The PDK used here is IHP SG13G2 with a modified .lib file: the timing, capacitance and power values were changed, while the .lef, .gds and wire RC files are unchanged. All results below are for the modified .lib, and differ from what the original PDK gives.

[src/rtl/alu_seq_ctrl.sv]
// Multi-word sequencer for the lab ALU: streams operand words LSW first, chains
// carry between words, returns result words over valid/ready and captures NZCV.
module alu_seq_ctrl #(
  parameter int WIDTH     = 4,
  parameter int MAX_WORDS = 4,
  localparam int LW       = (MAX_WORDS > 1) ? $clog2(MAX_WORDS) : 1
) (
  input  logic             clk,
  input  logic             rst_n,
  input  logic             cmd_valid,
  output logic             cmd_ready,
  input  logic [1:0]       cmd_op,
  input  logic [LW-1:0]    cmd_len,
  input  logic             in_valid,
  output logic             in_ready,
  input  logic [WIDTH-1:0] in_a,
  input  logic [WIDTH-1:0] in_b,
  output logic [WIDTH-1:0] alu_a,
  output logic [WIDTH-1:0] alu_b,
  output logic [1:0]       alu_op,
  output logic             alu_cin,
  input  logic [WIDTH-1:0] alu_y,
  input  logic             alu_cout,
  input  logic             alu_v,
  output logic             out_valid,
  input  logic             out_ready,
  output logic [WIDTH-1:0] out_y,
  output logic             out_last,
  output logic [3:0]       flags,
  output logic             flags_valid
);

  localparam logic [1:0] OP_ADD = 2'b00;
  localparam logic [1:0] OP_SUB = 2'b01;

  typedef enum logic [1:0] {
    S_IDLE  = 2'b00,
    S_RUN   = 2'b01,
    S_DRAIN = 2'b10
  } state_t;

  state_t           state_q, state_d;
  logic [1:0]       op_q, op_d;
  logic [LW-1:0]    len_q, len_d;
  logic [LW-1:0]    cnt_q, cnt_d;
  logic             carry_q, carry_d;
  logic             zacc_q, zacc_d;
  logic             out_valid_q, out_valid_d;
  logic [WIDTH-1:0] out_y_q, out_y_d;
  logic             out_last_q, out_last_d;
  logic [3:0]       flags_q, flags_d;
  logic             flags_valid_q, flags_valid_d;

  logic is_arith;
  logic in_beat;
  logic out_fire;
  logic last_beat;

  // Logic ops carry no meaningful C/V, so both are forced low for them.
  function automatic logic [3:0] pack_flags(input logic [WIDTH-1:0] y,
                                            input logic zacc,
                                            input logic arith,
                                            input logic cout,
                                            input logic v);
    pack_flags = {y[WIDTH-1], zacc && (y == '0), arith && cout, arith && v};
  endfunction

  assign is_arith  = (op_q == OP_ADD) || (op_q == OP_SUB);
  assign cmd_ready = (state_q == S_IDLE);
  assign in_ready  = (state_q == S_RUN) && (!out_valid_q || out_ready);
  assign in_beat   = in_valid && in_ready;
  assign out_fire  = out_valid_q && out_ready;
  assign last_beat = (cnt_q == len_q);

  assign alu_a       = in_a;
  assign alu_b       = in_b;
  assign alu_op      = op_q;
  assign alu_cin     = is_arith && carry_q;
  assign out_valid   = out_valid_q;
  assign out_y       = out_y_q;
  assign out_last    = out_last_q;
  assign flags       = flags_q;
  assign flags_valid = flags_valid_q;

  always_comb begin
    state_d       = state_q;
    op_d          = op_q;
    len_d         = len_q;
    cnt_d         = cnt_q;
    carry_d       = carry_q;
    zacc_d        = zacc_q;
    out_valid_d   = out_valid_q;
    out_y_d       = out_y_q;
    out_last_d    = out_last_q;
    flags_d       = flags_q;
    flags_valid_d = 1'b0;

    if (out_fire) begin
      out_valid_d = 1'b0;
    end

    case (state_q)
      S_IDLE: begin
        if (cmd_valid) begin
          op_d    = cmd_op;
          len_d   = cmd_len;
          cnt_d   = '0;
          zacc_d  = 1'b1;
          carry_d = (cmd_op == OP_SUB);
          state_d = S_RUN;
        end
      end
      S_RUN: begin
        if (in_beat) begin
          out_y_d     = alu_y;
          out_valid_d = 1'b1;
          out_last_d  = last_beat;
          carry_d     = alu_cout;
          zacc_d      = zacc_q && (alu_y == '0);
          cnt_d       = cnt_q + LW'(1);
          if (last_beat) begin
            flags_d       = pack_flags(alu_y, zacc_q, is_arith, alu_cout, alu_v);
            flags_valid_d = 1'b1;
            state_d       = S_DRAIN;
          end
        end
      end
      S_DRAIN: begin
        // Only the final word can be in the output register here.
        if (out_fire) begin
          state_d = S_IDLE;
        end
      end
      default: state_d = S_IDLE;
    endcase
  end

  always_ff @(posedge clk or negedge rst_n) begin
    if (!rst_n) begin
      state_q       <= S_IDLE;
      op_q          <= 2'b00;
      len_q         <= '0;
      cnt_q         <= '0;
      carry_q       <= 1'b0;
      zacc_q        <= 1'b1;
      out_valid_q   <= 1'b0;
      out_y_q       <= '0;
      out_last_q    <= 1'b0;
      flags_q       <= 4'b0100;
      flags_valid_q <= 1'b0;
    end else begin
      state_q       <= state_d;
      op_q          <= op_d;
      len_q         <= len_d;
      cnt_q         <= cnt_d;
      carry_q       <= carry_d;
      zacc_q        <= zacc_d;
      out_valid_q   <= out_valid_d;
      out_y_q       <= out_y_d;
      out_last_q    <= out_last_d;
      flags_q       <= flags_d;
      flags_valid_q <= flags_valid_d;
    end
  end

endmodule

[config.mk]
export PLATFORM = ihp-sg13g2
export DESIGN_NAME = alu_seq_ctrl
export DESIGN_NICKNAME = d
export VERILOG_FILES = /design/src/rtl/alu_seq_ctrl.sv
export SDC_FILE = /design/constraint.sdc
export NUM_CORES = 1
export LEC_CHECK = 0
export ABC_AREA = 0
export BUFFER_PORTS_ARGS = -buffer_cell sg13g2_buf_2
export CAP_MARGIN = 30
export CORE_AREA = 25 25 88 91
export CTS_BUF_LIST = sg13g2_buf_8
export CTS_CLUSTER_DIAMETER = 200
export DETAILED_ROUTE_END_ITERATION = 7
export DIE_AREA = 0 0 113 116
export GPL_TIMING_DRIVEN = 0
export LIB_FILES = /design/modified/sg13g2_stdcell_typ_1p20V_25C.lib
export PLACE_DENSITY_LB_ADDON = 0.08
export RECOVER_POWER = 50
export SYNTH_ARGS = -nofsm -noshare
export SYNTH_HDL_FRONTEND = slang
export SYNTH_SLANG_ARGS = --single-unit
[constraint.sdc]
create_clock -name clk -period 1.25 [get_ports clk]
set_input_delay 0.25 -clock clk [delete_from_list [all_inputs] [get_ports clk]]
set_output_delay 0.25 -clock clk [all_outputs]
set_load 0.02 [all_outputs]
[ihp-sg13g2_excerpts/config.mk]
# Some lines of ihp-sg13g2/config.mk
# The design's config.mk overrides what is set with ?=.
export DONT_USE_CELLS += \
sg13g2_lgcp_1 \
sg13g2_sighold \
sg13g2_slgcp_1 \
sg13g2_dfrbp_2
export IO_PLACER_V ?= Metal2
export IO_PLACER_H ?= Metal3
export CORE_MARGIN ?= 17.5
export PLACE_DENSITY ?= 0.65
export MIN_ROUTING_LAYER    ?= Metal2
export MAX_ROUTING_LAYER    ?= Metal5
[ihp-sg13g2_excerpts/tech.lef]
# Some lines of ihp-sg13g2/lef/sg13g2_tech.lef
LAYER Metal1
  TYPE ROUTING ;
  DIRECTION HORIZONTAL ;
  PITCH 0.42 ;
  WIDTH 0.16 ;
END Metal1
LAYER Metal2
  TYPE ROUTING ;
  DIRECTION VERTICAL ;
  PITCH 0.48 ;
  WIDTH 0.20 ;
END Metal2
LAYER Metal3
  TYPE ROUTING ;
  DIRECTION HORIZONTAL ;
  PITCH 0.42 ;
  WIDTH 0.20 ;
END Metal3
LAYER Metal4
  TYPE ROUTING ;
  DIRECTION VERTICAL ;
  PITCH 0.48 ;
  WIDTH 0.20 ;
END Metal4
LAYER Metal5
  TYPE ROUTING ;
  DIRECTION HORIZONTAL ;
  PITCH 0.42 ;
  WIDTH 0.20 ;
END Metal5
# Some lines of ihp-sg13g2/lef/sg13g2_stdcell.lef
SITE CoreSite
  CLASS CORE ;
  SIZE 0.48 BY 3.78 ;
END CoreSite
[ihp-sg13g2_excerpts/setRC.tcl]
# Some lines of ihp-sg13g2/setRC.tcl
# Resistance in kohm and capacitance in pF, per um of wire. Final timing uses extracted values instead.
set_layer_rc -layer Metal2 -resistance 2.53519E-03 -capacitance 1.69121E-04
set_layer_rc -layer Metal3 -resistance 1.54329E-03 -capacitance 1.82832E-04
set_layer_rc -layer Metal4 -resistance 6.31424E-04 -capacitance 1.66454E-04
set_layer_rc -layer Metal5 -resistance 6.84051E-04 -capacitance 8.57431E-05
set_wire_rc -signal -resistance 2.07259E-03 -capacitance 1.73072E-04
set_wire_rc -clock -resistance 2.48603E-03 -capacitance 1.44812E-04
[ihp-sg13g2_excerpts/modified/cells.lib]
/* modified .lib (not the original values) */
/* Excerpt of the modified library that the flow read. It holds, for a selection of cell families,
   the type with the most total area after synthesis of run 1. It also covers part of the worst
   setup path after layout of run 1. Delay tables are given for some arcs of that path, cut to the
   rows and columns near its slews and loads. Of an arc's conditions, only those that set its delay
   on the path are kept. The other tables are samples, cut to their first index points. Other cells,
   attributes and tables are omitted. */
/* /design/modified/sg13g2_stdcell_typ_1p20V_25C.lib (modified) */
library (sg13g2_stdcell_typ_1p20V_25C) {
  delay_model : table_lookup;
  capacitive_load_unit (1,pf);
  leakage_power_unit : "1pW";
  time_unit : "1ns";
  voltage_unit : "1V";
  nom_voltage : 1.2;
  power_lut_template (POWER_7x7ds1) {
    variable_1 : input_transition_time;
    variable_2 : total_output_net_capacitance;
  }
  lu_table_template (TIMING_DELAY_7x7ds1) {
    variable_1 : input_net_transition;
    variable_2 : total_output_net_capacitance;
  }
  power_lut_template (passive_POWER_7x1ds1) {
    variable_1 : input_transition_time;
  }
  cell (sg13g2_a21oi_1) {
    area : 9.072;
    cell_leakage_power : 117.911;
    pin (Y) {
      direction : "output";
      function : "!((A1*A2)+B1)";
      timing () {
        related_pin : "A1";
        timing_sense : negative_unate;
        timing_type : combinational;
        cell_rise (TIMING_DELAY_7x7ds1) {
          index_1 ("0.0186, 0.0966");
          index_2 ("0.001, 0.0234");
          values ( \
            "0.0464411, 0.176916", \
            "0.0719213, 0.20905" \
          );
        }
      }
    }
    pin (A1) {
      direction : "input";
      capacitance : 0.0022303;
      rise_capacitance : 0.00220958;
      fall_capacitance : 0.00225102;
    }
    pin (A2) {
      direction : "input";
      capacitance : 0.00225662;
      rise_capacitance : 0.00229091;
      fall_capacitance : 0.00222234;
    }
    pin (B1) {
      direction : "input";
      capacitance : 0.00212993;
      rise_capacitance : 0.00218211;
      fall_capacitance : 0.00207776;
    }
  }
  cell (sg13g2_and3_1) {
    area : 12.7008;
    cell_leakage_power : 139.329;
    pin (X) {
      direction : "output";
      function : "(A*B*C)";
      timing () {
        related_pin : "A";
        timing_sense : positive_unate;
        timing_type : combinational;
        cell_rise (TIMING_DELAY_7x7ds1) {
          index_1 ("0.0186, 0.0966, 0.174");
          index_2 ("0.001, 0.0234, 0.039");
          values ( \
            "0.0665263, 0.122476, 0.155009", \
            "0.090058, 0.146385, 0.179131", \
            "0.107188, 0.164651, 0.197413" \
          );
        }
      }
    }
    pin (A) {
      direction : "input";
      capacitance : 0.00238358;
      rise_capacitance : 0.00237688;
      fall_capacitance : 0.00239026;
    }
    pin (B) {
      direction : "input";
      capacitance : 0.00236355;
      rise_capacitance : 0.00240314;
      fall_capacitance : 0.00232395;
    }
    pin (C) {
      direction : "input";
      capacitance : 0.00237113;
      rise_capacitance : 0.00242201;
      fall_capacitance : 0.00232025;
    }
  }
  cell (sg13g2_buf_1) {
    area : 7.2576;
    cell_leakage_power : 92.6663;
    pin (X) {
      direction : "output";
      function : "A";
      internal_power () {
        related_pin : "A";
        rise_power (POWER_7x7ds1) {
          index_1 ("0.0186, 0.0966, 0.174");
          index_2 ("0.001, 0.0234, 0.039");
          values ( \
            "0.00577156, 0.00618566, 0.00617503", \
            "0.00549748, 0.0058369, 0.00591447", \
            "0.00553585, 0.00578485, 0.00579355" \
          );
        }
      }
    }
    pin (A) {
      direction : "input";
      capacitance : 0.00176544;
      rise_capacitance : 0.00178833;
      fall_capacitance : 0.00174256;
    }
  }
  cell (sg13g2_buf_4) {
    area : 14.5152;
    pin (X) {
      direction : "output";
      function : "A";
      timing () {
        related_pin : "A";
        timing_sense : positive_unate;
        timing_type : combinational;
        cell_fall (TIMING_DELAY_7x7ds1) {
          index_1 ("0.0186, 0.0966");
          index_2 ("0.001, 0.0936");
          values ( \
            "0.0543268, 0.110182", \
            "0.0868652, 0.143598" \
          );
        }
      }
    }
    pin (A) {
      direction : "input";
      capacitance : 0.00288768;
      rise_capacitance : 0.00301018;
      fall_capacitance : 0.00276519;
    }
  }
  cell (sg13g2_dfrbpq_1) {
    area : 48.9888;
    cell_leakage_power : 347.151;
    pin (Q) {
      direction : "output";
      function : "IQ";
      timing () {
        related_pin : "CLK";
        timing_sense : non_unate;
        timing_type : rising_edge;
        cell_rise (TIMING_DELAY_7x7ds1) {
          index_1 ("0.0186, 0.0966");
          index_2 ("0.0234, 0.039, 0.0648");
          values ( \
            "0.148443, 0.177464, 0.225617", \
            "0.174, 0.2031, 0.251013" \
          );
        }
      }
    }
    pin (CLK) {
      direction : "input";
      capacitance : 0.00268659;
      rise_capacitance : 0.00288027;
      fall_capacitance : 0.00246063;
      internal_power () {
        rise_power (passive_POWER_7x1ds1) {
          index_1 ("0.0186, 0.0966");
          values ( \
            "0.0102735, 0.00991427" \
          );
        }
      }
    }
    pin (D) {
      direction : "input";
      capacitance : 0.00137703;
      rise_capacitance : 0.00136724;
      fall_capacitance : 0.00138683;
    }
    pin (RESET_B) {
      direction : "input";
      capacitance : 0.00493406;
      rise_capacitance : 0.00494369;
      fall_capacitance : 0.00492603;
    }
    ff (IQ,IQN) {
      clear : "RESET_B'";
      clocked_on : "CLK";
      next_state : "D";
    }
  }
  cell (sg13g2_inv_1) {
    area : 5.4432;
    cell_leakage_power : 56.7029;
    pin (Y) {
      direction : "output";
      function : "!(A)";
      timing () {
        related_pin : "A";
        timing_sense : negative_unate;
        timing_type : combinational;
        cell_rise (TIMING_DELAY_7x7ds1) {
          index_1 ("0.0186, 0.0966");
          index_2 ("0.001, 0.0234, 0.039");
          values ( \
            "0.0137783, 0.0568809, 0.0858518", \
            "0.0266884, 0.0853439, 0.115469" \
          );
        }
      }
    }
    pin (A) {
      direction : "input";
      capacitance : 0.00252336;
      rise_capacitance : 0.0025689;
      fall_capacitance : 0.00247782;
    }
  }
  cell (sg13g2_mux2_1) {
    area : 18.144;
    cell_leakage_power : 167.511;
    pin (X) {
      direction : "output";
      function : "(!S*A0)+(S*A1)";
      timing () {
        related_pin : "S";
        timing_sense : negative_unate;
        timing_type : combinational;
        when : "(A0 * !A1)";
        cell_fall (TIMING_DELAY_7x7ds1) {
          index_1 ("0.174, 0.3294");
          index_2 ("0.001, 0.0234");
          values ( \
            "0.119825, 0.160675", \
            "0.138745, 0.179653" \
          );
        }
      }
      internal_power () {
        related_pin : "S";
        rise_power (POWER_7x7ds1) {
          index_1 ("0.0186, 0.0966");
          index_2 ("0.001, 0.0234");
          values ( \
            "0.00953061, 0.00993024", \
            "0.0094347, 0.00981407" \
          );
        }
      }
    }
    pin (A0) {
      direction : "input";
      capacitance : 0.00244688;
      rise_capacitance : 0.00248425;
      fall_capacitance : 0.00240951;
    }
    pin (A1) {
      direction : "input";
      capacitance : 0.00253846;
      rise_capacitance : 0.00257567;
      fall_capacitance : 0.00250124;
    }
    pin (S) {
      direction : "input";
      capacitance : 0.00444427;
      rise_capacitance : 0.004485;
      fall_capacitance : 0.00440355;
    }
  }
  cell (sg13g2_nand2_1) {
    area : 7.2576;
    cell_leakage_power : 99.9321;
    pin (Y) {
      direction : "output";
      function : "!(A*B)";
    }
    pin (A) {
      direction : "input";
      capacitance : 0.00279935;
      rise_capacitance : 0.00283981;
      fall_capacitance : 0.00275889;
    }
    pin (B) {
      direction : "input";
      capacitance : 0.00288878;
      rise_capacitance : 0.00300315;
      fall_capacitance : 0.00277439;
    }
  }
  cell (sg13g2_nand2b_1) {
    area : 9.072;
    pin (Y) {
      direction : "output";
      function : "!(!A_N*B)";
      timing () {
        related_pin : "B";
        timing_sense : negative_unate;
        timing_type : combinational;
        cell_fall (TIMING_DELAY_7x7ds1) {
          index_1 ("0.0186, 0.0966");
          index_2 ("0.0234, 0.039");
          values ( \
            "0.124556, 0.184674", \
            "0.157888, 0.218876" \
          );
        }
      }
    }
    pin (A_N) {
      direction : "input";
      capacitance : 0.00217491;
      rise_capacitance : 0.00220394;
      fall_capacitance : 0.00214589;
    }
    pin (B) {
      direction : "input";
      capacitance : 0.00293461;
      rise_capacitance : 0.0030494;
      fall_capacitance : 0.00281983;
    }
  }
  cell (sg13g2_nor2b_1) {
    area : 9.072;
    cell_leakage_power : 130.258;
    pin (Y) {
      direction : "output";
      function : "!(A+!B_N)";
    }
    pin (A) {
      direction : "input";
      capacitance : 0.00304042;
      rise_capacitance : 0.00311728;
      fall_capacitance : 0.00296356;
    }
    pin (B_N) {
      direction : "input";
      capacitance : 0.00235657;
      rise_capacitance : 0.00238798;
      fall_capacitance : 0.00232517;
    }
  }
  cell (sg13g2_nor3_2) {
    area : 16.3296;
    pin (Y) {
      direction : "output";
      function : "!(A+B+C)";
      timing () {
        related_pin : "A";
        timing_sense : negative_unate;
        timing_type : combinational;
        cell_rise (TIMING_DELAY_7x7ds1) {
          index_1 ("0.0186, 0.0966");
          index_2 ("0.001, 0.0468, 0.078");
          values ( \
            "0.0558563, 0.21961, 0.329463", \
            "0.0759123, 0.241497, 0.351747" \
          );
        }
      }
    }
    pin (A) {
      direction : "input";
      capacitance : 0.00599008;
      rise_capacitance : 0.00592167;
      fall_capacitance : 0.00605849;
    }
    pin (B) {
      direction : "input";
      capacitance : 0.00598187;
      rise_capacitance : 0.00598016;
      fall_capacitance : 0.00598358;
    }
    pin (C) {
      direction : "input";
      capacitance : 0.00579472;
      rise_capacitance : 0.00597288;
      fall_capacitance : 0.00561656;
    }
  }
  cell (sg13g2_o21ai_1) {
    area : 9.072;
    cell_leakage_power : 88.648;
    pin (Y) {
      direction : "output";
      function : "!((A1+A2)*B1)";
      timing () {
        related_pin : "A1";
        timing_sense : negative_unate;
        timing_type : combinational;
        cell_rise (TIMING_DELAY_7x7ds1) {
          index_1 ("0.0186, 0.0966");
          index_2 ("0.001, 0.0234");
          values ( \
            "0.0421101, 0.140885", \
            "0.0600694, 0.1613" \
          );
        }
      }
    }
    pin (A1) {
      direction : "input";
      capacitance : 0.00354013;
      rise_capacitance : 0.00363739;
      fall_capacitance : 0.00344287;
    }
    pin (A2) {
      direction : "input";
      capacitance : 0.00350763;
      rise_capacitance : 0.00370392;
      fall_capacitance : 0.00331134;
    }
    pin (B1) {
      direction : "input";
      capacitance : 0.00337011;
      rise_capacitance : 0.0034646;
      fall_capacitance : 0.00327562;
    }
  }
  cell (sg13g2_or3_1) {
    area : 12.7008;
    cell_leakage_power : 143.869;
    pin (X) {
      direction : "output";
      function : "(A+B+C)";
      timing () {
        related_pin : "B";
        timing_sense : positive_unate;
        timing_type : combinational;
        cell_fall (TIMING_DELAY_7x7ds1) {
          index_1 ("0.0966, 0.174");
          index_2 ("0.001, 0.0234");
          values ( \
            "0.12658, 0.187537", \
            "0.143507, 0.205745" \
          );
        }
      }
    }
    pin (A) {
      direction : "input";
      capacitance : 0.00215321;
      rise_capacitance : 0.00216199;
      fall_capacitance : 0.00214444;
    }
    pin (B) {
      direction : "input";
      capacitance : 0.00209793;
      rise_capacitance : 0.00212844;
      fall_capacitance : 0.00206743;
    }
    pin (C) {
      direction : "input";
      capacitance : 0.00199456;
      rise_capacitance : 0.00207449;
      fall_capacitance : 0.00191463;
    }
  }
  cell (sg13g2_xor2_1) {
    area : 14.5152;
    cell_leakage_power : 153.398;
    pin (X) {
      direction : "output";
      function : "(A^B)";
      timing () {
        related_pin : "A";
        timing_sense : non_unate;
        timing_type : combinational;
        cell_rise (TIMING_DELAY_7x7ds1) {
          index_1 ("0.0186, 0.0966");
          index_2 ("0.001, 0.0234");
          values ( \
            "0.0510918, 0.16588", \
            "0.0759855, 0.194677" \
          );
        }
      }
    }
    pin (A) {
      direction : "input";
      capacitance : 0.00603253;
      rise_capacitance : 0.00610433;
      fall_capacitance : 0.00596072;
    }
    pin (B) {
      direction : "input";
      capacitance : 0.00539239;
      rise_capacitance : 0.00547761;
      fall_capacitance : 0.00530717;
    }
  }
}
The following results are with the modified .lib, not the original.
# Word level (Yosys, flattened, before mapping)

Index checks and enable logic that the tools add are counted.

Equality and inequality tests: 9
Muxes and demuxes: 20
Reduce and logical (&&, ||, !) cells: 19
Add/sub/neg operators: 1

Operators by type and width:

| operator              | number |
|---|---|
| $mux W2               | 6 |
| $mux W1               | 10 |
| $ne A2 B2 Y1 const B  | 4 |
| $logic_and A1 B1 Y1   | 7 |
| $eq A2 B1 Y1 const B  | 3 |
| $pmux W2 S3           | 1 |
| $reduce_and A3 Y1     | 2 |
| $logic_not A2 Y1      | 2 |
| $logic_not A4 Y1      | 1 |
| $pmux W1 S2           | 2 |
| $pmux W2 S2           | 1 |
| $reduce_and A2 Y1     | 2 |
| $reduce_and A4 Y1     | 1 |
| $add A2 B1 Y2 const B | 1 |
| $eq A2 B2 Y1          | 1 |
| $eq A2 B2 Y1 const B  | 1 |
| $logic_or A1 B1 Y1    | 2 |
| $reduce_bool A2 Y1    | 1 |
| $logic_not A1 Y1      | 1 |

Register bits: 21
Input bits: 23
Logic and storage cells: 60
Output and inout port bits: 24

# Logic depth before layout (Yosys ltp)

Gate-level depths: netlist of run 1.

Word-level depth: 6
Depth in mapped cells: 5
Depth with buffers taken out: 4

# Worst setup path before layout of run 1

Ideal clock, no wire load.

Path type: input -> register
Start point: input in_valid
End point: register flags_q[2], in the netlist flags[2]
Setup time: 0.079 ns
Arrival: 0.723 ns
Required time: 1.171 ns
Stages: 5
Path slack: 0.448 ns
Buffers on the path: 1
Cells stage by stage: inv_1 > or3_1 > buf_4 > nor3_2 > mux2_1

Word-level cells in the longest chain between the ends: 2

Ends and longest elaborated chain:

| item                        | line | text |
|---|---|---|
| from (decl)                 | 14   | `input logic in_valid,` |
| $logic_and A1 B1 Y1         | 71   | `assign in_beat = in_valid && in_ready;` |
| $reduce_and A3 Y1 (no line) | -    |  |
| to (signal assigned)        | 161  | `flags_q <= flags_d;` |
| to (decl)                   | 51   | `logic [3:0] flags_q, flags_d;` |

Every way passes these cells.
A chain may end at the register's enable or synchronous reset.

# Worst setup path in the final report of run 1

Start point: register state_q[0]
End point: register flags_q[3], in the netlist flags[3]

Word-level cells in the longest chain between the ends: 4

Ends and longest elaborated chain:

| item                            | line    | text |
|---|---|---|
| from (decl)                     | 42      | `state_t state_q, state_d;` |
| from (signal assigned)          | 152     | `state_q <= state_d;` |
| $eq A2 B1 Y1 (*)                | 70, 102 |  |
| $logic_and A1 B1 Y1             | 70      | `assign in_ready = (state_q == S_RUN) && (!out_valid_q \|\| out_ready);` |
| $logic_and A1 B1 Y1             | 71      |  |
| $reduce_and A3 Y1 (no line) (*) | -       |  |

Every way passes the cells marked *; elsewhere a longest branch is shown, timed or not.

# Use of the excerpt's cells after synthesis of run 1

Instances and area:

| cell             | number | area of all instances (um2) |
|---|---|---|
| dfrbpq_1         | 21     | 1028.8 |
| mux2_1           | 9      | 163.3 |
| buf_1            | 8      | 58.1 |
| nor2b_1          | 5      | 45.4 |
| nand2_1          | 4      | 29.0 |
| xor2_1           | 2      | 29.0 |
| a21oi_1          | 3      | 27.2 |
| nand2b_1         | 3      | 27.2 |
| o21ai_1          | 3      | 27.2 |
| inv_1            | 4      | 21.8 |
| nor3_2           | 1      | 16.3 |
| buf_4            | 1      | 14.5 |
| and3_1           | 1      | 12.7 |
| or3_1            | 1      | 12.7 |
| other types (10) | 16     | 210.4 |
| total            | 82     | 1723.6 |

# Slew, load and delay along the final worst setup path of run 1

Extracted parasitics: loads include the wires, and delays are computed at the effective capacitance, not at the whole load.

Path type: register -> register
Clock arrival at the launching flip-flop: 0.1185 ns

Arcs:

| cell     | timing arc | edges        | input wire delay (ns) | slew at the input (ns) | fanout | load (pF) | arc delay (ns) | output arrival (ns) |
|---|---|---|---|---|---|---|---|---|
| dfrbpq_1 | CLK -> Q   | rise -> rise | 0.0000                | 0.0238                 | 7      | 0.0244    | 0.1518         | 0.2704 |
| nand2b_1 | B -> Y     | rise -> fall | 0.0003                | 0.0703                 | 5      | 0.0248    | 0.1520         | 0.4226 |
| or3_1    | B -> X     | fall -> fall | 0.0001                | 0.1428                 | 1      | 0.0033    | 0.1431         | 0.5658 |
| buf_4    | A -> X     | fall -> fall | 0.0000                | 0.0292                 | 7      | 0.0439    | 0.0844         | 0.6503 |
| nor3_2   | A -> Y     | fall -> rise | 0.0001                | 0.0410                 | 8      | 0.0436    | 0.2139         | 0.8643 |
| mux2_1   | S -> X     | rise -> fall | 0.0012                | 0.2391                 | 1      | 0.0068    | 0.1383         | 1.0038 |

Arrival: 1.0039 ns
Required time: 1.2895 ns
Path slack: 0.2856 ns

The following results are with the modified .lib, not the original.
==> tab_implementation.tex, run 1 <==
\begin{tabular}{lr}
\hline
Metric & Value \\
\hline
\multicolumn{2}{l}{\textbf{Synth}} \\
\quad Post-synth cell types & 24 \\
\quad Flip-flop and latch count after synthesis & 21 \\
\quad Leading post-synthesis cells by instance count & dfrbpq\_1, mux2\_1, buf\_1 \\
\quad Dominant cells by area after synthesis & dfrbpq\_1, mux2\_1, mux2\_2, buf\_1, nor2b\_1 \\
\quad Main flop type after synthesis & dfrbpq\_1 \\
\quad Netlist area before placement & 1720 sq um \\
\quad Sequential area share after synthesis & 59.7\% \\
\quad Synthesis Warnings & 1 \\
\quad Post-synthesis average cell area & around 21 sq um \\
\quad Area share of the largest cell type after synthesis & around three fifths \\
\quad Most repeated cell in the gate-level netlist after synthesis & dfrbpq\_1 \\
\quad Cell accounting for the most synthesized area & dfrbpq\_1 \\
\quad Synth Instances & 82 \\
\quad Mapped Nets & around 110 \\
\multicolumn{2}{l}{\textbf{GRT}} \\
\quad Vias in the first global route & between 700 and 800 \\
\quad Wire length of the first global-routing pass & approximately 5700 microns \\
\quad Congestion Overflow GR & 0 \\
\quad Number of antenna violations at the first check in global routing & 0 \\
\quad Largest net degree at the start of global routing & 9 \\
\quad Global-route usage over all layers & $\sim$4.3\% \\
\multicolumn{2}{l}{\textbf{Finish}} \\
\quad Antenna cell count & 0 \\
\quad P\&R area growth vs syn & 27.3\% \\
\quad Nets & roughly 150 \\
\quad Share of final-layout standard cells stronger than drive strength 1 & around a quarter \\
\quad Filler cell count in the final layout & approximately 240 \\
\quad Post-Layout Cell Count & around 130 \\
\multicolumn{2}{l}{\textbf{Clock network}} \\
\quad Count of cells resized by post-cts repair & 0 \\
\quad Insertion delay of the later-clocked pin in the worst-skew pair & about 120 ps \\
\quad TritonCTS clock tree & done \\
\quad Hold-fix buffers at CTS & 0 \\
\quad Root Buffer Master & buf\_8 \\
\quad Clock buffers created by TritonCTS & 5 \\
\quad Number of sinks on the clock net & 21 \\
\quad Clock tree buffer depth & 2 \\
\quad Count of buffers added by post-CTS timing repair for setup & 0 \\
\quad CTS clk-pin slew, worst paths & 20 ps \\
\quad CTS H-tree depth & 2 \\
\multicolumn{2}{l}{\textbf{Route}} \\
\quad Remaining antenna violation count & 0 \\
\quad DR vias & approximately 670 \\
\quad First-pass detailed-route iteration total & 4 \\
\quad Vias per inst & 5.08 \\
\quad Drt initial violations & 44 \\
\quad Residual DRC count & 0 \\
\quad Routed length per instance & approximately 29 microns \\
\quad Total length of routed wires & about 3800 microns \\
\multicolumn{2}{l}{\textbf{Power}} \\
\quad Sum of internal, switching and leakage power & about 2700 uW \\
\quad Worst supply voltage drop on vdd & between 10 and 15 mV \\
\quad Total power density per cell area & $\sim$1200 nW/um\^{}2 \\
\quad Static power due to leakage & 0.106 uW \\
\multicolumn{2}{l}{\textbf{STA}} \\
\quad Clock skew & around 2.2 ps \\
\quad Transition at the pin with the smallest max-transition slack & 239 ps \\
\quad Setup repair after global routing missed its margin & false \\
\quad Max Slew Vio Count & 0 \\
\quad Post-Route Setup TNS & 0 ps \\
\quad Peak Freq & slightly above 1000 MHz \\
\quad Max-fanout violation count & 0 \\
\quad Hold WS & about 190 ps \\
\quad Setup violation total in the final timing report & 0 \\
\quad Post-route clock period utilization & 77.2\% \\
\quad Hold violation total from the final report & 0 \\
\quad Post-layout min period & between 900 and 1000 ps \\
\quad Relative max-transition margin & approximately 90\% \\
\multicolumn{2}{l}{\textbf{Hold path}} \\
\quad Worst hold path startpoint & zacc\_q\$\_DFFE\_PN1P\_ \\
\quad Class of the tightest hold or removal check & register to register \\
\multicolumn{2}{l}{\textbf{Floorplan}} \\
\quad Top Ports & 47 \\
\quad Tapcell count & 0 \\
\quad Die width & approximately 110 microns \\
\quad Core Region & between 4000 and 5000 sq um \\
\quad Row cnt & 17 \\
\quad Area of the die & about 13,000 sq um \\
\quad Die Y & approximately 120 microns \\
\quad Starting density of the core & a little over two fifths \\
\multicolumn{2}{l}{\textbf{Placed design}} \\
\quad Final RePlAce weighted congestion & approximately 0.53 \\
\quad Placed Cells & between 100 and 150 \\
\quad Estimated wirelength of the detail-placed design & around 3000 microns \\
\quad Buffers on Ports & 38 \\
\multicolumn{2}{l}{\textbf{Critical path}} \\
\quad Required time of the critical path & between 1000 and 1500 ps \\
\quad Critical path, cell by cell & nand2b\_1 > or3\_1 > buf\_4 > nor3\_2 > mux2\_1 \\
\quad Cell type of the slowest stage on the worst timing path & nor3\_2 \\
\quad CP Max Fanout & 8 \\
\quad Critical path origin & state\_q[0]\$\_DFFE\_PN0P\_ \\
\quad R2R Path Start & state\_q[0]\$\_DFFE\_PN0P\_ \\
\quad Data arrival time of the critical path & 1000 ps \\
\quad Peak per-stage delay on the critical path & 210 ps \\
\quad Critical Path End Type & register \\
\quad Worst path buffer plus inverter count & 1 \\
\quad Family with the most delay on the worst path & simple AND/OR/NAND/NOR gates \\
\quad Crit start category & register \\
\quad Critical Setup Path Class & register to register \\
\multicolumn{2}{l}{\textbf{Status}} \\
\quad Outcome & completed \\
\multicolumn{2}{l}{\textbf{Flow run}} \\
\quad Total of max-cap violations & 0 \\
\hline
\end{tabular}
-- final cells by class --
cell class	count	area, sq um	area share (%)
Multi-Input combinational cell	48	595	27.1
Sequential cell	21	1030	46.9
Timing Repair Buffer	42	341	15.6
Clock buffer	5	118	5.38
Inverter	4	21.8	0.993
Clock inverter	3	16.3	0.744
Buffer	9	72.6	3.31
-- worst reg2reg max path, stage by stage, from the launching register on --
cell	delay (ps)
dfrbpq_1	150
nand2b_1	150
or3_1	140
buf_4	80
nor3_2	210
mux2_1	140
-- state kept, by name, indices dropped and copies added, names as in the netlist, 2 cells and up --
| name | flops |
|---|---|
| flags | 4 |
| out_y | 4 |
| alu_op | 2 |
| state_q | 2 |
| len_q | 2 |
| cnt_q | 2 |
-- worst paths after layout --
path / endpoint / slack, ps / depth (start not counted)
worst max-delay path: flags[3]$_DFFE_PN0P_ / 290 / 5
worst min-delay path: zacc_q$_DFFE_PN1P_ / 190 / 2
worst max register to register: flags[3]$_DFFE_PN0P_ / 290 / 5
worst min register to register: zacc_q$_DFFE_PN1P_ / 190 / 2
max in group asynchronous: carry_q$_DFFE_PN0P_ / 640 / 3
min in group asynchronous: flags[0]$_DFFE_PN0P_ / 360 / 2
-- power by group --
| group | switching (uW) | internal, uW |
|---|---|---|
| Clock | 167 | 302 |
| Combinational | 428 | 425 |
| Sequential | 123 | 1250 |
-- logic make-up after synthesis --
logic type | synth area share [%]
simple gates | 13.4
flops | 59.7
mux | 15.3
buf+inv | 5.47
compound gates | 4.52
xor+xnor | 1.68
-- metrics by stage --
| step | worst slack, ps | util, % | instance area, sq um |
|---|---|---|---|
| after detailed placement | 280 | 52.3 | 2100 |
| after floorplan | 448 | - | 1720 |
| final | 286 | 54.7 | 2190 |
| after global routing | 204 | 54.7 | 2190 |
| after global placement | 289 | 51.6 | 2070 |
| after CTS | 325 | 55.7 | 2230 |
-- cells in the final DEF, fill, tap and decap left out, drive strengths merged --
master | netlist | final
nand3 | 1 | 1
nor2b | 6 | 6
and3 | 1 | 1
mux2 | 14 | 14
xor2 | 2 | 2
dfrbpq | 21 | 21
nor3 | 2 | 2
a21oi | 3 | 3
nand2b | 4 | 4
or3 | 1 | 1
inv | 4 | 7
nor4 | 1 | 1
nand2 | 4 | 4
buf | 9 | 56
nor2 | 3 | 3
a21o | 1 | 1
a22oi | 1 | 1
o21ai | 3 | 3
or2 | 1 | 1
-- routing by layer --
layer / part of all wire (%) / vias up / track usage (%) / wire length, microns
Metal1: - / 387 / - / -
Metal2: 58 / 282 / 11.4 / 2240
Metal3: 41 / 2 / 6.44 / 1580
Metal4: 0.16 / 0 / 0 / 6
Metal5: 0 / - / 0 / 0
(Power assumes the default switching activity.)
==> run 2, diff against run 1 <==
- clock period: 1.25 -> 0.9 ns (I/O delays scaled with it)
The following results are with the modified .lib, not the original.
==> tab_implementation.tex, run 2 (synthesized netlist as in run 1, its figures left out) <==
\begin{tabular}{lr}
\hline
Metric & Value \\
\hline
\multicolumn{2}{l}{\textbf{Status}} \\
\quad Outcome & completed \\
\multicolumn{2}{l}{\textbf{Finish}} \\
\quad Most frequent cells in the layout & buf\_1, dfrbpq\_1, buf\_2 \\
\quad Utilization after layout & 55.2\% (+0.45 points) \\
\quad Filler cell count in the final layout & 242 (+0.41\%) \\
\quad Most common library cell in the layout ignoring fill and taps & buf\_1 \\
\quad Antenna cell count & 0 (unchanged) \\
\quad Nets & 156 (+1.3\%) \\
\quad P\&R area growth vs syn & 28.3\% \\
\quad Share of final-layout standard cells stronger than drive strength 1 & 24.6\% (-0.37 points) \\
\multicolumn{2}{l}{\textbf{Hold path}} \\
\quad Worst Hold Depth & 2 (unchanged) \\
\quad Class of the tightest hold or removal check & register to register \\
\quad WHS Endpoint & zacc\_q\$\_DFFE\_PN1P\_ \\
\quad Worst hold path startpoint & zacc\_q\$\_DFFE\_PN1P\_ \\
\multicolumn{2}{l}{\textbf{STA}} \\
\quad Setup violation total in the final timing report & 0 (unchanged) \\
\quad Post-route clock period utilization & 91.3\% (+14 points) \\
\quad Relative max-transition margin & 91.7\% (+1.3 points) \\
\quad Post-layout min period & 822 ps (-142 ps) \\
\quad Clock skew & 2.07 ps (-0.129 ps) \\
\quad Max Slew Vio Count & 0 (unchanged) \\
\quad Max-fanout violation count & 0 (unchanged) \\
\quad Hold WS & 194 ps (+0.0120 ps) \\
\quad Peak Freq & 1220 MHz (+17\%) \\
\quad Setup repair after global routing missed its margin & false \\
\quad Post-Route Setup TNS & 0 ps (unchanged) \\
\quad Hold violation total from the final report & 0 (unchanged) \\
\quad Transition at the pin with the smallest max-transition slack & 207 ps (-32.2 ps) \\
\multicolumn{2}{l}{\textbf{Floorplan}} \\
\quad Row cnt & 17 (unchanged) \\
\quad Die Y & 116 microns (unchanged) \\
\quad Core Region & 4010 sq um (unchanged) \\
\quad Area of the die & 13,100 sq um (unchanged) \\
\quad Die width & 113 microns (unchanged) \\
\quad Starting density of the core & 43.0\% (unchanged) \\
\quad Tapcell count & 0 (unchanged) \\
\quad Top Ports & 47 (unchanged) \\
\multicolumn{2}{l}{\textbf{Power}} \\
\quad Sum of internal, switching and leakage power & 3770 uW (+40\%) \\
\quad Sequential power share & 50.8\% (-0.2 points) \\
\quad Fraction of power spent switching nets & 26.5\% (-0.059 points) \\
\quad Total power density per cell area & 1710 nW/um\^{}2 (+39\%) \\
\quad Clock power frac & 17.2\% (-0.2 points) \\
\quad Share of power burned in combinational logic & 32.0\% (+0.4 points) \\
\quad Internal Power & 2770 uW (+40\%) \\
\quad Static power due to leakage & 0.105 uW (-1.3\%) \\
\quad Switch Pwr & 1000 uW (+39\%) \\
\quad Worst supply voltage drop on vdd & 16.4 mV (+38\%) \\
\multicolumn{2}{l}{\textbf{Critical path}} \\
\quad Peak per-stage delay on the critical path & 140 ps (-70 ps) \\
\quad Required time of the critical path & 940 ps (-350 ps) \\
\quad Reg2Reg Depth & 6 (+1) \\
\quad Setup slack of the worst register-to-register path & 80 ps (-210 ps) \\
\quad Critical path, cell by cell & nand2b\_2 > or3\_1 > buf\_4 > nor3\_2 > buf\_2 > mux2\_1 \\
\quad Crit start category & register \\
\quad Critical Path End Type & register \\
\quad Endpoint of the lowest-slack register-to-register path & flags[3]\$\_DFFE\_PN0P\_ \\
\quad R2R Path Start & state\_q[1]\$\_DFFE\_PN0P\_ \\
\quad CP Max Fanout & 7 (-1) \\
\quad Cell type of the slowest stage on the worst timing path & nand2b\_2 \\
\quad Critical Setup Path Class & register to register \\
\quad Data arrival time of the critical path & 860 ps (-140 ps) \\
\multicolumn{2}{l}{\textbf{GRT}} \\
\quad Global-route usage over all layers & 4.34\% (unchanged) \\
\quad Wire length of the first global-routing pass & 5730 microns (+0.39\%) \\
\quad Number of antenna violations at the first check in global routing & 0 (unchanged) \\
\quad Vias in the first global route & 791 (+1.2\%) \\
\quad Congestion Overflow GR & 0 (unchanged) \\
\quad Largest net degree at the start of global routing & 9 (unchanged) \\
\multicolumn{2}{l}{\textbf{Clock network}} \\
\quad CTS H-tree depth & 2 (unchanged) \\
\quad Hold-fix buffers at CTS & 0 (unchanged) \\
\quad Insertion delay of the later-clocked pin in the worst-skew pair & 120 ps (about the same) \\
\quad Clock buffers created by TritonCTS & 5 (unchanged) \\
\quad Root Buffer Master & buf\_8 \\
\quad CTS clk-pin slew, worst paths & 20 ps (about the same) \\
\quad Clock tree buffer depth & 2 (unchanged) \\
\quad TritonCTS clock tree & done \\
\quad Number of sinks on the clock net & 21 (unchanged) \\
\multicolumn{2}{l}{\textbf{Route}} \\
\quad Residual DRC count & 0 (unchanged) \\
\quad Total length of routed wires & 3830 microns (+0.10\%) \\
\quad Routed length per instance & 28.6 microns (-1.4\%) \\
\quad First-pass detailed-route iteration total & 4 (unchanged) \\
\quad Remaining antenna violation count & 0 (unchanged) \\
\quad Vias per inst & 5.10 (+0.27\%) \\
\quad DR vias & 683 (+1.8\%) \\
\quad Drt initial violations & 31 (-30\%) \\
\multicolumn{2}{l}{\textbf{Flow run}} \\
\quad Total of max-cap violations & 0 (unchanged) \\
\multicolumn{2}{l}{\textbf{Placed design}} \\
\quad Buffers on Ports & 38 (unchanged) \\
\quad Estimated wirelength of the detail-placed design & 3030 microns (unchanged) \\
\quad Final RePlAce weighted congestion & 0.527 (unchanged) \\
\hline
\end{tabular}
[run 2: worst max path at each step]
stage | start | to | depth (start not counted)
after global placement | state_q[1]$_DFFE_PN0P_ | flags[1]$_DFFE_PN0P_ | 5
after floorplan | state_q[1]$_DFFE_PN0P_ | flags[2]$_DFFE_PN1P_ | 5
after CTS | state_q[1]$_DFFE_PN0P_ | flags[3]$_DFFE_PN0P_ | 6
after detailed placement | state_q[1]$_DFFE_PN0P_ | flags[0]$_DFFE_PN0P_ | 5
final | state_q[1]$_DFFE_PN0P_ | flags[3]$_DFFE_PN0P_ | 6
after global routing | state_q[1]$_DFFE_PN0P_ | flags[3]$_DFFE_PN0P_ | 6
[run 2: through the flow]
stage / setup slack [ps] / instances / cell area (sq um)
floorplan: 126 / 82 / 1720
global placement: -8.55 / 120 / 2070
detailed placement: -17.8 / 124 / 2100
CTS: 77.4 / 134 / 2250
global route: 23.7 / 134 / 2210
finish: 77.9 / 134 / 2210
[run 2: repair_timing]
item                                    CTS  global route
gates resized for setup                   0             0
endpoints found under the setup margin    5             0
endpoints found under the hold margin     0             0
setup buffers                             2             0
[run 2: critical path, delay by kind of cell (launching register included)]
family	cells	cell delay, ps
flops	1	120
simple gates	3	330
buf+inv	2	180
mux	1	110
[run 2: routing by layer]
metal | vias to the layer above | share of wire [%] | global-route usage (%) | routed length, microns
Metal5 | - | 0 | 0 | 0
Metal3 | 3 | 42 | 6.38 | 1590
Metal1 | 390 | - | - | -
Metal2 | 290 | 58 | 11.5 | 2230
Metal4 | 0 | 0.23 | 0 | 9
[run 2: power groups by stage]
stage,combinational (uW),clock [uW],sequential [uW]
after global routing,1330,699,1960
after CTS,1290,659,1920
after global placement,1240,0,1910
final,1210,649,1920
after detailed placement,1260,0,1930
after floorplan,697,0,2030
[run 2: area by class of cell]
class	count	area (sq um)	share of cell area [%]
flip-flops and latches	21	1030	46.5
multi-input cells	48	601	27.2
repair buffers	44	354	16.0
clock buffers	5	118	5.33
plain buffers	9	72.6	3.28
inverters	4	21.8	0.984
clock inverters	3	16.3	0.738
==> run 3, diff against run 2 <==
- GPL_TIMING_DRIVEN: 0 -> unset
The following results are with the modified .lib, not the original.
==> tab_implementation.tex, run 3 (synthesized netlist as in run 1, its figures left out) <==
\begin{tabular}{lr}
\hline
Metric & Value \\
\hline
\multicolumn{2}{l}{\textbf{Route}} \\
\quad Total length of routed wires & 3410 microns (-11\%) \\
\quad Routed length per instance & 29.1 microns (+1.9\%) \\
\quad DR vias & 638 (-6.6\%) \\
\quad Vias per inst & 5.45 (+7.0\%) \\
\quad Residual DRC count & 0 (unchanged) \\
\quad First-pass detailed-route iteration total & 4 (unchanged) \\
\quad Drt initial violations & 43 (+39\%) \\
\quad Remaining antenna violation count & 0 (unchanged) \\
\multicolumn{2}{l}{\textbf{Floorplan}} \\
\quad Tapcell count & 0 (unchanged) \\
\quad Area of the die & 13,100 sq um (unchanged) \\
\quad Die Y & 116 microns (unchanged) \\
\quad Core Region & 4010 sq um (unchanged) \\
\quad Top Ports & 47 (unchanged) \\
\quad Row cnt & 17 (unchanged) \\
\quad Starting density of the core & 43.0\% (unchanged) \\
\quad Die width & 113 microns (unchanged) \\
\multicolumn{2}{l}{\textbf{STA}} \\
\quad Setup violation total in the final timing report & 0 (unchanged) \\
\quad Post-Route Setup TNS & 0 ps (unchanged) \\
\quad Setup repair after global routing missed its margin & false \\
\quad Hold violation total from the final report & 0 (unchanged) \\
\quad Relative max-transition margin & 91.6\% (-0.12 points) \\
\quad Max Slew Vio Count & 0 (unchanged) \\
\quad Max-fanout violation count & 0 (unchanged) \\
\quad Post-route clock period utilization & 85.9\% (-5.5 points) \\
\quad Post-layout min period & 773 ps (-49.1 ps) \\
\quad Peak Freq & 1290 MHz (+6.3\%) \\
\quad Transition at the pin with the smallest max-transition slack & 210 ps (+3.07 ps) \\
\quad Clock skew & 2.37 ps (+0.298 ps) \\
\multicolumn{2}{l}{\textbf{Finish}} \\
\quad Multi-input gate area in the final layout & 601 sq um (unchanged) \\
\quad Seq. cell area & 1030 sq um (unchanged) \\
\quad Filler cell count in the final layout & 232 (-4.1\%) \\
\quad P\&R area growth vs syn & 20.6\% \\
\quad Post-Layout Cell Count & 117 (-13\%) \\
\quad Most frequent cells in the layout & dfrbpq\_1, buf\_2, buf\_1 \\
\quad Nets & 139 (-11\%) \\
\quad Most common library cell in the layout ignoring fill and taps & dfrbpq\_1 \\
\quad Antenna cell count & 0 (unchanged) \\
\quad Share of final-layout standard cells stronger than drive strength 1 & 26.5\% (+1.9 points) \\
\quad Finished layout cell area & 2080 sq um (-6.0\%) \\
\quad Utilization after layout & 51.9\% (-3.3 points) \\
\multicolumn{2}{l}{\textbf{Critical path}} \\
\quad CP Max Fanout & 4 (-3) \\
\quad Worst path buffer plus inverter count & 2 (unchanged) \\
\quad Crit start category & register \\
\quad Critical Path End Type & primary output \\
\quad Peak per-stage delay on the critical path & 130 ps (about the same) \\
\quad Critical path origin & state\_q[1]\$\_DFFE\_PN0P\_ \\
\quad Data arrival time of the critical path & 590 ps (-270 ps) \\
\quad R2R Path Start & state\_q[1]\$\_DFFE\_PN0P\_ \\
\quad Family with the most delay on the worst path & buffers and inverters \\
\quad Cell type of the slowest stage on the worst timing path & dfrbpq\_1 \\
\quad Required time of the critical path & 720 ps (-220 ps) \\
\quad Critical Setup Path Class & register to primary output \\
\quad Critical path, cell by cell & nand2b\_2 > buf\_1 > nor2\_1 > buf\_2 \\
\multicolumn{2}{l}{\textbf{Clock network}} \\
\quad Clock buffers created by TritonCTS & 5 (unchanged) \\
\quad TritonCTS clock tree & done \\
\quad Count of buffers added by post-CTS timing repair for setup & 0 (-2) \\
\quad CTS H-tree depth & 2 (unchanged) \\
\quad Hold-fix buffers at CTS & 0 (unchanged) \\
\quad Root Buffer Master & buf\_8 \\
\quad CTS clk-pin slew, worst paths & 20 ps (about the same) \\
\quad Clock tree buffer depth & 2 (unchanged) \\
\quad Insertion delay of the later-clocked pin in the worst-skew pair & 110 ps (about the same) \\
\quad Count of cells resized by post-cts repair & 0 (unchanged) \\
\quad Number of sinks on the clock net & 21 (unchanged) \\
\multicolumn{2}{l}{\textbf{Power}} \\
\quad Share of power burned in combinational logic & 31.7\% (-0.3 points) \\
\quad Worst supply voltage drop on vdd & 15.3 mV (-7.2\%) \\
\quad Sequential power share & 51.4\% (+0.6 points) \\
\quad Static power due to leakage & 0.114 uW (+8.2\%) \\
\quad Switch Pwr & 955 uW (-4.6\%) \\
\quad Internal Power & 2760 uW (-0.54\%) \\
\quad Clock power frac & 16.9\% (-0.3 points) \\
\quad Total power density per cell area & 1790 nW/um\^{}2 (+4.6\%) \\
\quad Fraction of power spent switching nets & 25.7\% (-0.80 points) \\
\multicolumn{2}{l}{\textbf{GRT}} \\
\quad Wire length of the first global-routing pass & 5110 microns (-11\%) \\
\quad Congestion Overflow GR & 0 (unchanged) \\
\quad Number of antenna violations at the first check in global routing & 0 (unchanged) \\
\quad Largest net degree at the start of global routing & 9 (unchanged) \\
\quad Vias in the first global route & 728 (-8.0\%) \\
\quad Global-route usage over all layers & 3.84\% (-0.50 points) \\
\multicolumn{2}{l}{\textbf{Placed design}} \\
\quad Final RePlAce weighted congestion & 0.507 (-3.7\%) \\
\quad Placed Cells & 109 (-12\%) \\
\quad Estimated wirelength of the detail-placed design & 2870 microns (-5.4\%) \\
\quad Placed cell areas & 1970 sq um (-6.2\%) \\
\quad Buffers on Ports & 30 (-21\%) \\
\multicolumn{2}{l}{\textbf{Hold path}} \\
\quad Worst hold path startpoint & zacc\_q\$\_DFFE\_PN1P\_ \\
\quad Class of the tightest hold or removal check & register to register \\
\multicolumn{2}{l}{\textbf{Flow run}} \\
\quad Total of max-cap violations & 0 (unchanged) \\
\multicolumn{2}{l}{\textbf{Status}} \\
\quad Outcome & completed \\
\hline
\end{tabular}
## run 3: changes by cell type in the layout (fill, tap and decap cells not counted)
cell   previous run  this run
buf_1            33        18
buf_4             1         0
buf_2            19        18
## run 3: final timing paths
kind	endpoint	slack (ps)	cells past startpoint
max reg2reg	flags[2]$_DFFE_PN1P_	160	5
min reg2reg	zacc_q$_DFFE_PN1P_	190	2
min in group asynchronous	out_last$_DFFE_PN0P_	320	1
max in group asynchronous	alu_op[1]$_DFFE_PN0P_	340	2
max	in_ready	130	4
min	zacc_q$_DFFE_PN1P_	190	2
## run 3: power groups by stage
stage / combinational, uW / clock [uW] / sequential [uW]
5_1_grt: 1290 / 687 / 1950
3_5_place_dp: 1240 / 0 / 1930
3_3_place_gp: 1230 / 0 / 1920
2_1_floorplan: 697 / 0 / 2030
4_1_cts: 1250 / 645 / 1920
6_report: 1180 / 628 / 1910
## run 3: tightest hold or removal path: stages, from the launching register on
cell	delay, ps
dfrbpq_1	110
inv_1	30
o21ai_1	40
## run 3: final cells by class
cell class | instances | area share (%)
flip-flops and latches | 21 | 49.5
inverters | 4 | 1.05
clock buffers | 5 | 5.67
clock inverters | 3 | 0.785
repair buffers | 36 | 14.1
multi-input cells | 48 | 28.9
## run 3: stage by stage
stage	total power [uW]	hold slack, ps	setup WS, ps
floorplan	2720	178	126
global placement	3150	187	111
detailed placement	3160	187	91.0
CTS	3810	193	115
global route	3930	196	67.4
finish	3710	193	127
## run 3: metal layers
layer   track usage (%)  wire (microns)  vias to the layer above
Metal1                -               -                      356
Metal2             9.39            1880                      280
Metal4                0               7                        0
Metal3             6.24            1520                        2
Metal5                0               0                        -
